## src/rtl/in_port_req_pkg.sv

```systemverilog
// rtl/in_port_req_pkg.sv - shared router constants: directions, header fields, flit width
package in_port_req_pkg;

  // Default flit width in bits
  localparam int DW_DEFAULT = 64;

  // Output direction indices; these are also the bit positions within req/gnt
  localparam int DIR_N  = 4;
  localparam int DIR_S  = 3;
  localparam int DIR_E  = 2;
  localparam int DIR_W  = 1;
  localparam int DIR_PE = 0;

  // Header bit positions inside a flit
  localparam int XDIR_BIT = 55;
  localparam int YDIR_BIT = 54;
  localparam int HX_HI    = 51;
  localparam int HX_LO    = 48;
  localparam int HY_HI    = 47;
  localparam int HY_LO    = 44;

  // Route decision for the head flit
  typedef enum logic [2:0] {
    ROUTE_PE = 3'd0,
    ROUTE_W  = 3'd1,
    ROUTE_E  = 3'd2,
    ROUTE_S  = 3'd3,
    ROUTE_N  = 3'd4
  } route_e;

  // One-hot request vector for a route, ordered {N, S, E, W, PE}
  function automatic logic [4:0] route_onehot(input route_e r);
    logic [4:0] oh;
    oh = 5'b00000;
    case (r)
      ROUTE_N:  oh[DIR_N]  = 1'b1;
      ROUTE_S:  oh[DIR_S]  = 1'b1;
      ROUTE_E:  oh[DIR_E]  = 1'b1;
      ROUTE_W:  oh[DIR_W]  = 1'b1;
      default:  oh[DIR_PE] = 1'b1;
    endcase
    return oh;
  endfunction

endpackage

```

## src/rtl/in_port_req_sync_fifo.sv

```systemverilog
// rtl/in_port_req_sync_fifo.sv - flit storage FIFO with occupancy count
module sync_fifo #(
  parameter int DW    = 64,
  parameter int DEPTH = 2
) (
  input  logic                     clk,
  input  logic                     reset,
  input  logic                     push,
  input  logic [DW-1:0]            wdata,
  input  logic                     pop,
  output logic [DW-1:0]            rdata,
  output logic                     full,
  output logic                     empty,
  output logic [$clog2(DEPTH):0]   occ
);

  localparam int AW = $clog2(DEPTH);
  localparam logic [AW:0] DEPTH_OCC = (AW+1)'(DEPTH);

  logic [DW-1:0] mem [DEPTH];
  logic [AW-1:0] wr_ptr;
  logic [AW-1:0] rd_ptr;
  logic [AW:0]   occ_q;
  logic          do_push;
  logic          do_pop;

  // Full/empty come from registered occupancy only, so a pop cannot open a slot for a same-cycle push
  assign full  = (occ_q == DEPTH_OCC);
  assign empty = (occ_q == '0);
  assign occ   = occ_q;
  assign rdata = mem[rd_ptr];

  // Writes during reset are dropped; reads of an empty FIFO are ignored
  assign do_push = push && !full && !reset;
  assign do_pop  = pop && !empty;

  // Storage array: written on accepted pushes, never cleared
  always_ff @(posedge clk) begin
    if (do_push) begin
      mem[wr_ptr] <= wdata;
    end
  end

  // Pointers and occupancy; pointers wrap naturally at the power-of-two depth
  always_ff @(posedge clk) begin
    if (reset) begin
      wr_ptr <= '0;
      rd_ptr <= '0;
      occ_q  <= '0;
    end else begin
      if (do_push) begin
        wr_ptr <= wr_ptr + 1'b1;
      end
      if (do_pop) begin
        rd_ptr <= rd_ptr + 1'b1;
      end
      case ({do_push, do_pop})
        2'b10:   occ_q <= occ_q + 1'b1;
        2'b01:   occ_q <= occ_q - 1'b1;
        default: occ_q <= occ_q;
      endcase
    end
  end

endmodule

```

## src/rtl/in_port_req.sv

```systemverilog
// rtl/in_port_req.sv - router input port: buffers flits, requests an XY route, updates hop field
module in_port_req
  import in_port_req_pkg::*;
#(
  parameter int DW    = DW_DEFAULT,
  parameter int DEPTH = 2
) (
  input  logic                    clk,
  input  logic                    reset,
  input  logic                    in_valid,
  output logic                    in_ready,
  input  logic [DW-1:0]           in_data,
  output logic [4:0]              req,
  input  logic [4:0]              gnt,
  output logic [DW-1:0]           out_data,
  output logic [$clog2(DEPTH):0]  occ
);

  logic [DW-1:0] head;
  logic          full;
  logic          empty;
  logic          accept;
  logic [3:0]    hx;
  logic [3:0]    hy;
  route_e        route;
  logic [DW-1:0] head_upd;

  // Acceptance depends only on registered occupancy
  assign in_ready = ~full;

  sync_fifo #(
    .DW    (DW),
    .DEPTH (DEPTH)
  ) u_fifo (
    .clk   (clk),
    .reset (reset),
    .push  (in_valid & in_ready),
    .wdata (in_data),
    .pop   (accept),
    .rdata (head),
    .full  (full),
    .empty (empty),
    .occ   (occ)
  );

  assign hx = head[HX_HI:HX_LO];
  assign hy = head[HY_HI:HY_LO];

  // XY routing: finish the X hops first, then Y, then eject to the local PE
  always_comb begin
    route = ROUTE_PE;
    if (hx != 4'd0) begin
      route = head[XDIR_BIT] ? ROUTE_W : ROUTE_E;
    end else if (hy != 4'd0) begin
      route = head[YDIR_BIT] ? ROUTE_S : ROUTE_N;
    end
  end

  // Request only while a head flit exists; mismatched grant bits never dequeue
  assign req    = empty ? 5'b00000 : route_onehot(route);
  assign accept = |(gnt & req);

  // Consume one hop on the axis being travelled; ejected flits leave untouched
  always_comb begin
    head_upd = head;
    case (route)
      ROUTE_E, ROUTE_W: head_upd[HX_HI:HX_LO] = hx - 4'd1;
      ROUTE_N, ROUTE_S: head_upd[HY_HI:HY_LO] = hy - 4'd1;
      default:          head_upd = head;
    endcase
  end

  // Storage is never cleared, so hide it while the FIFO is empty
  assign out_data = empty ? '0 : head_upd;

endmodule

```

## config.mk

```make
export PLATFORM = ihp-sg13g2
export DESIGN_NAME = in_port_req
export DESIGN_NICKNAME = d
export VERILOG_FILES = /design/src/rtl/in_port_req_pkg.sv /design/src/rtl/in_port_req_sync_fifo.sv /design/src/rtl/in_port_req.sv
export SDC_FILE = /design/constraint.sdc
export NUM_CORES = 1
export LEC_CHECK = 0
export BUFFER_PORTS_ARGS = -buffer_cell sg13g2_buf_4
export CORE_MARGIN = 25
export CORE_UTILIZATION = 50
export CTS_BUF_LIST = sg13g2_buf_8
export DETAILED_ROUTE_END_ITERATION = 12
export GPL_ROUTABILITY_DRIVEN = 0
export GPL_TIMING_DRIVEN = 0
export PLACE_DENSITY_LB_ADDON = 0.15
export SYNTH_ARGS = -nofsm -noshare
export SYNTH_HDL_FRONTEND = slang
export SYNTH_SLANG_ARGS = --single-unit
```

## constraint.sdc

```tcl
create_clock -name clk -period 1.4 [get_ports clk]
set_input_delay 0.21 -clock clk [delete_from_list [all_inputs] [get_ports clk]]
set_output_delay 0.21 -clock clk [all_outputs]
set_load 0.01 [all_outputs]
```

==> reports/metrics.cfg, run 1 <==
[clock_tree]
insertion_delay_ps = 300
h-tree-depth = 5
cts_buffer_depth = 3
cts.sinks = 133
cts_hold_buf = 0
clock-root-buffer = buf_8
cts_tree = built
clkTransAtPathRegs_ps = 20
cts_made_buffers = 49

[setup_path]
critPathTopFamily = buffers and inverters
critPathRequiredTime_ps = 1190
cpMostUsedCell = buf_4
slowest_delay_ps = 210
endpoint_kind = output pin
crit_type = reg -> out
reg2reg_to = u_fifo.mem[1][51]
reg2reg_depth = 9
r2r_start = u_fifo.occ[0]
start_kind = flop
cp_slowest_cell = dfrbpq_2
arrival_ps = 1340
crit_fanout = 7
critPathBufInv = 5
reg2reg_setup_slack_ps = 50
crit_chain = buf_16, nor2_2, a22oi_1, buf_4, buf_1, buf_8, nand2_2, nor2b_1, buf_4

[logic_synthesis]
synth_top_area_cell = dfrbpq_1
yosysSeqAreaShare_pct = 55.22
yosysTopAreaCellShare_pct = 55.22
synthTopCellsByArea = dfrbpq_1, mux2_1, a21oi_1, nand2b_1, nand2_1
postSynthAreaPerCell_sq_um = 20.99
synth.cell_area_sq_mm = 0.01180
synthDistinctLibCells = 29
ys_warn_count = 1
ys_ff_latch = 133
synth_cells = 562

[timing]
finalCritPeriodShare_pct = 110.4
maxSlewViolCount = 0
layout_setup_ws_ps = -145.8
worst_hold_slack_ps = 103.8
setup_viol = 25
fin_crit_ps = 1546
hold_viol = 0
maxSlewHeadroom_pct = 88.91
drv_fanout = 1
worst_pin_slew_ps = 278.0
finClkSkew_ps = 4.266
finalSetupTns_ps = -1396
rsz0062_at_grt = true
fmaxAchievable_ghz = 0.6469

[power_and_ir_drop]
p_per_area_mw_per_mm2 = 997.8
p_leak_nw = 508.2
power_w = 0.01845
irDropWorstVdd_mv = 10.44

[grt]
track_usage_pct = 8.776
grt_first_pass_wirelength_microns = 41090
grt.busiest_layer = Metal2
grt_max_degree = 17
grt_use_metal3_pct = 14.04
grt_util_metal2_pct = 21.75
antenna_found_initial = 0
gr-usage-metal4_pct = 0.1586
grt_pass1_vias = 5607
overflow = 0

[run_status]
violations = fanout limit, setup timing
status = finished, violations left

[detailed_routing]
wl_metal2_microns = 15690
wirelength_microns = 28080
wire_per_inst_microns = 29.69
route.metal4.wl_microns = 439
drc = 0
ant_nets = 0
vias = 5160
initialDrtViolationCount = 271
drt_pass1_iterations = 4
via_per_inst = 5.455
dr_wl_metal3_microns = 11960

[placement]
place_inst = 874
portBuffers = 143
place_area_sq_mm = 0.01510
hpwl_microns = 20670

[floorplan]
n_tap_cell = 0
fp.dieW_microns = 203.6
io_pins = 144
core_sq_mm = 0.02315
die-area_sq_mm = 0.04146
start_util_pct = 50.96
rows = 40
chipHeight_microns = 203.6

[min_path]
min_to = u_fifo.mem[0][10]
hold_depth = 2
min_from = in_data[10]
min_path_type = in -> reg

[layout]
area_delta_synth_final_pct = 56.74
finalInstanceArea_sq_mm = 0.01849
fin_cells = 946
antenna_cells = 0
nNetsFinal = 1015
drive_gt1_share_pct = 38.79

[flow_run]
drv_cap = 0

==> flip-flops by register name, summed over array words and instances, names as in the netlist, named ones only <==
signal,count
u_fifo.mem,128
u_fifo.occ,2
u_fifo.rd_ptr,1
u_fifo.wr_ptr,1
==> worst reg2reg max path, delay by kind of cell (launching register included) <==
kind,cells,stage delay (ps)
DFF,1,210
and+or+nand+nor,4,300
muxes,1,200
buffers and inverters,4,510
==> routing by layer <==
layer | up-vias | part of all wire, %
Metal5 | - | 0
Metal4 | 0 | 1.6
Metal3 | 86 | 43
Metal2 | 2371 | 56
Metal1 | 2703 | -
==> final cells by class <==
| class | count | area [sq um] |
|---|---|---|
| Multi-Input combinational cell | 388 | 5198 |
| Sequential cell | 133 | 6528 |
| Buffer | 34 | 767.5 |
| Clock buffer | 49 | 1156 |
| Timing Repair Buffer | 204 | 3852 |
| Tie cell | 133 | 965.3 |
| Clock inverter | 5 | 27.22 |
| Fill cell | 821 | 4658 |
==> cell usage in the layout, fill, tap and decap left out, types with 7 or more instances in the layout <==
master / count
buf_8: 124
buf_1: 18
mux2_1: 137
a21oi_2: 50
nand2_2: 20
buf_4: 118
buf_16: 21
nor2_1: 9
dfrbpq_2: 7
nand2_1: 41
nand2b_1: 56
dfrbpq_1: 126
a21oi_1: 11
tiehi: 133
==> per-stage QoR <==
stage          utilization, %  worst slack [ps]
4_1_cts                 75.88            -142.4
6_report                79.88            -145.8
2_1_floorplan               -             297.3
5_1_grt                 79.88            -236.7
3_3_place_gp            64.07             9.829
3_5_place_dp            65.23            -447.9
==> worst max path at each step <==
stage	startpoint	to	slack (ps)	cells after the start
floorplan	flop	out_data[45]	300	8
global placement	u_fifo.occ[1]	out_data[62]	10	5
detailed placement	flop	out_data[51]	-450	10
finish	flop	out_data[49]	-150	9
CTS	u_fifo.mem[1][49]	out_data[46]	-140	8
global route	u_fifo.mem[1][51]	out_data[46]	-240	7
==> cell usage after synthesis <==
library cell  count
mux2_1          139
dfrbpq_1        133
a21oi_1          61
nand2_1          61
nand2b_1         57
buf_1            19
nor2_1           15
buf_4            11
nor3_1            9
buf_8             8
nor2b_1           7
and2_1            5
nand3_1           4
o21ai_1           4
xor2_1            4
nor4_1            3
or4_1             3
a22oi_1           2
buf_2             2
mux2_2            2
nand4_1           2
nor4_2            2
or2_1             2
xnor2_1           2
a221oi_1          1
nand3b_1          1
nor3_2            1
or3_1             1
tiehi             1
==> report_power, final <==
| part | internal [W] | total (W) | switching, W |
|---|---|---|---|
| clock | 0.00257 | 0.00383 | 0.00126 |
| combinational | 0.00430 | 0.00688 | 0.00258 |
| sequential | 0.00711 | 0.00774 | 0.000628 |
==> logic make-up (layout without fill, tap and decap cells) <==
kind of cell,Yosys count,after routing,synth area share (%)
AO/OA/AOI/OAI,68,68,5.305
XOR/XNOR,6,6,0.7381
buffers and inverters,40,292,4.275
flip-flops,133,133,55.22
multiplexers,141,141,21.71
other,1,133,0.06151
AND/OR/NAND/NOR,173,173,12.69
==> timing repair <==
action,4_1_cts,5_1_grt
cloned,0,0
setup endpoints to repair,187,147
pin swaps,42,34
setup buffers,13,13
gates resized for setup,186,113
(Power assumes the default switching activity.)
==> run 2: changes to the inputs <==
--- a/config.mk
+++ b/config.mk
@@ -12,7 +12,8 @@
 export DETAILED_ROUTE_END_ITERATION = 12
 export GPL_ROUTABILITY_DRIVEN = 0
 export GPL_TIMING_DRIVEN = 0
-export PLACE_DENSITY_LB_ADDON = 0.15
+export PLACE_DENSITY_LB_ADDON = 0.12
 export SYNTH_ARGS = -nofsm -noshare
 export SYNTH_HDL_FRONTEND = slang
+export SYNTH_HIERARCHICAL = 1
 export SYNTH_SLANG_ARGS = --single-unit
==> run 2 against run 1 <==
The flow still finishes with violations (fanout limit, setup timing). Clock skew up 3.6 ps. Highest routed layer unchanged. Sequential power down 1%. Final cell count decreased by 5.7%. Die area up 1.1%. Largest cell class unchanged.
==> reports/metrics.cfg, run 2 <==
[timing]
setup_viol = 65  ; +160%
worst_hold_slack_ps = 99.57  ; -4.211 ps
fmaxAchievable_ghz = 0.5098  ; -21%
maxSlewHeadroom_pct = 89.30  ; +0.39 points
worst_pin_slew_ps = 268.3  ; -9.701 ps
hold_viol = 0  ; unchanged
layout_setup_ws_ps = -561.6  ; -415.7 ps
finalCritPeriodShare_pct = 140.1  ; +30 points
finClkSkew_ps = 7.845  ; +3.579 ps
maxSlewViolCount = 0  ; unchanged
drv_fanout = 1  ; unchanged
fin_crit_ps = 1962  ; +415.7 ps
rsz0062_at_grt = true

[setup_path]
reg2reg_setup_slack_ps = -450  ; -500 ps
crit_type = reg -> out
critPathRequiredTime_ps = 1190  ; about the same
start_kind = flop
reg2reg_depth = 15  ; +6
crit_fanout = 4  ; -3
reg2reg_to = u_fifo/occ[1]
endpoint_kind = output pin
arrival_ps = 1750  ; +410 ps

[detailed_routing]
wire_per_inst_microns = 29.85  ; +0.56%
vias = 4620  ; -10%
initialDrtViolationCount = 183  ; -32%
wirelength_microns = 26630  ; -5.2%
ant_nets = 0  ; unchanged
drt_pass1_iterations = 4  ; unchanged
drc = 0  ; unchanged
via_per_inst = 5.179  ; -5.0%

[min_path]
min_to = u_fifo/mem[0][31]
hold_depth = 2  ; unchanged
min_from = in_data[31]
min_path_type = in -> reg

[logic_synthesis]
ys_ff_latch = 133  ; unchanged
synthDistinctLibCells = 29  ; unchanged
synth.most_common_cell = mux2_1
yosys-top-cells-count = mux2_1, dfrbpq_1, nor2b_1, buf_1, buf_16
synth.cell_area_sq_mm = 0.01197  ; +1.4%
synth_cells = 484  ; -14%
ys_warn_count = 4  ; +3
synthTopCellsByArea = dfrbpq_1, mux2_1, buf_16, nor2b_1, buf_1
synth_ff_type = dfrbpq_1
yosysTopAreaCellShare_pct = 54.43  ; -0.79 points
yosysSeqAreaShare_pct = 54.43  ; -0.79 points
postSynthAreaPerCell_sq_um = 24.73  ; +18%
synth_top_area_cell = dfrbpq_1

[grt]
overflow = 0  ; unchanged
track_usage_pct = 8.258  ; -0.52 points
antenna_found_initial = 0  ; unchanged
grt_max_degree = 17  ; unchanged
grt_pass1_vias = 5115  ; -8.8%
grt_first_pass_wirelength_microns = 38440  ; -6.4%

[floorplan]
die-area_sq_mm = 0.04191  ; +1.1%
start_util_pct = 51.38  ; +0.41 points
n_tap_cell = 0  ; unchanged
rows = 40  ; unchanged
io_pins = 144  ; unchanged
fp.dieW_microns = 204.7  ; +0.54%
chipHeight_microns = 204.7  ; +0.54%
core_sq_mm = 0.02330  ; +0.63%

[clock_tree]
cts_tree = built
clock-root-buffer = buf_8
cts.sinks = 133  ; unchanged
h-tree-depth = 5  ; unchanged
cts_made_buffers = 49  ; unchanged
cts_buffer_depth = 3  ; unchanged
cts_hold_buf = 0  ; unchanged
clkTransAtPathRegs_ps = 20  ; about the same
insertion_delay_ps = 310  ; about the same

[layout]
drive_gt1_share_pct = 38.90  ; +0.11 points
nFillCells = 805  ; -1.9%
regMostFlops = u_fifo/mem
largest_reg_flops = 128  ; unchanged
final_cell_mix = mux2_1, tiehi, dfrbpq_1
final_common_cell = mux2_1
area_delta_synth_final_pct = 55.77
antenna_cells = 0  ; unchanged
fin_cells = 892  ; -5.7%
nNetsFinal = 961  ; -5.3%
final_util_pct = 80.03  ; +0.15 points

[placement]
place_inst = 787  ; -10%
portBuffers = 142  ; -0.70%
place_ws_ps = -982.4  ; -534.6 ps
hpwl_microns = 18830  ; -8.9%

[run_status]
status = finished, violations left
violations = fanout limit, setup timing

[power_and_ir_drop]
irDropWorstVdd_mv = 8.853  ; -15%
power_w = 0.01596  ; -13%
p_per_area_mw_per_mm2 = 856.2  ; -14%
p_leak_nw = 521.6  ; +2.6%

[flow_run]
drv_cap = 0  ; unchanged

## run 2: changes by cell type after synthesis, sizes merged, moves of 3 or more
cell | before | now
a21oi | 61 | 8
mux2 | 141 | 197
buf | 40 | 34
nor2 | 15 | 9
nand2b | 57 | 3
inv | 0 | 9
nand3 | 4 | 1
and2 | 5 | 2
nor2b | 7 | 57
nand2 | 61 | 3
## run 2: logic make-up after synthesis
| group | count (synthesis) | synth area share, % |
|---|---|---|
| mux | 197 | 29.86 |
| xor+xnor | 2 | 0.2425 |
| simple gates | 95 | 7.564 |
| compound gates | 13 | 1.016 |
| buf+inv | 43 | 6.821 |
| other cells | 1 | 0.06063 |
| flops | 133 | 54.43 |
## run 2: layout make-up
type,instances,area (sq um),share of cell area [%]
Sequential cell,133,6519,34.96
Multi-Input combinational cell,307,4921,26.39
Timing Repair Buffer,229,4199,22.52
Clock buffer,49,1156,6.199
Tie cell,133,965.3,5.177
Buffer,27,798.3,4.282
Inverter,9,59.88,0.3211
Clock inverter,5,27.22,0.1460
## run 2: worst max path at each step
stage / endpoint / cells after the start
after CTS: out_data[46] / 11
after detailed placement: out_data[46] / 12
after global placement: flop / 10
after global routing: req[3] / 11
final: out_data[46] / 11
after floorplan: flop / 10
## run 2: per-layer routing
metal	part of all wire [%]	up-vias	track usage (%)	wire [microns]
Metal2	57	2087	21.31	15220
Metal4	0.79	0	0	210
Metal1	-	2491	-	-
Metal5	0	-	0	0
Metal3	42	42	12.66	11200
## run 2: report_power, final
part	switching, W	total (W)	internal, W
sequential	0.000509	0.00763	0.00712
clock	0.00126	0.00383	0.00257
combinational	0.00147	0.00451	0.00304
## run 2: repair_timing
item	in CTS	in global routing
setup buffers	40	24
setup endpoints to repair	195	177
pin swaps	10	9
resized for setup	111	159
## run 2: worst max-delay path, stage by stage (launching register included)
cell and delay [ps]:
dfrbpq_1 180, buf_8 80, buf_16 70, buf_16 70, buf_16 60, mux2_2 180
or4_1 260, buf_8 100, nor3_2 100, mux2_1 180, nor2b_2 90, buf_8 70
## run 2: metrics by stage
step / TNS [ps] / cell area, sq um
floorplan: -44.85 / 13000
global placement: -2965 / 15060
detailed placement: -89090 / 15270
CTS: -20710 / 17450
global route: -24080 / 18640
finish: -17340 / 18640
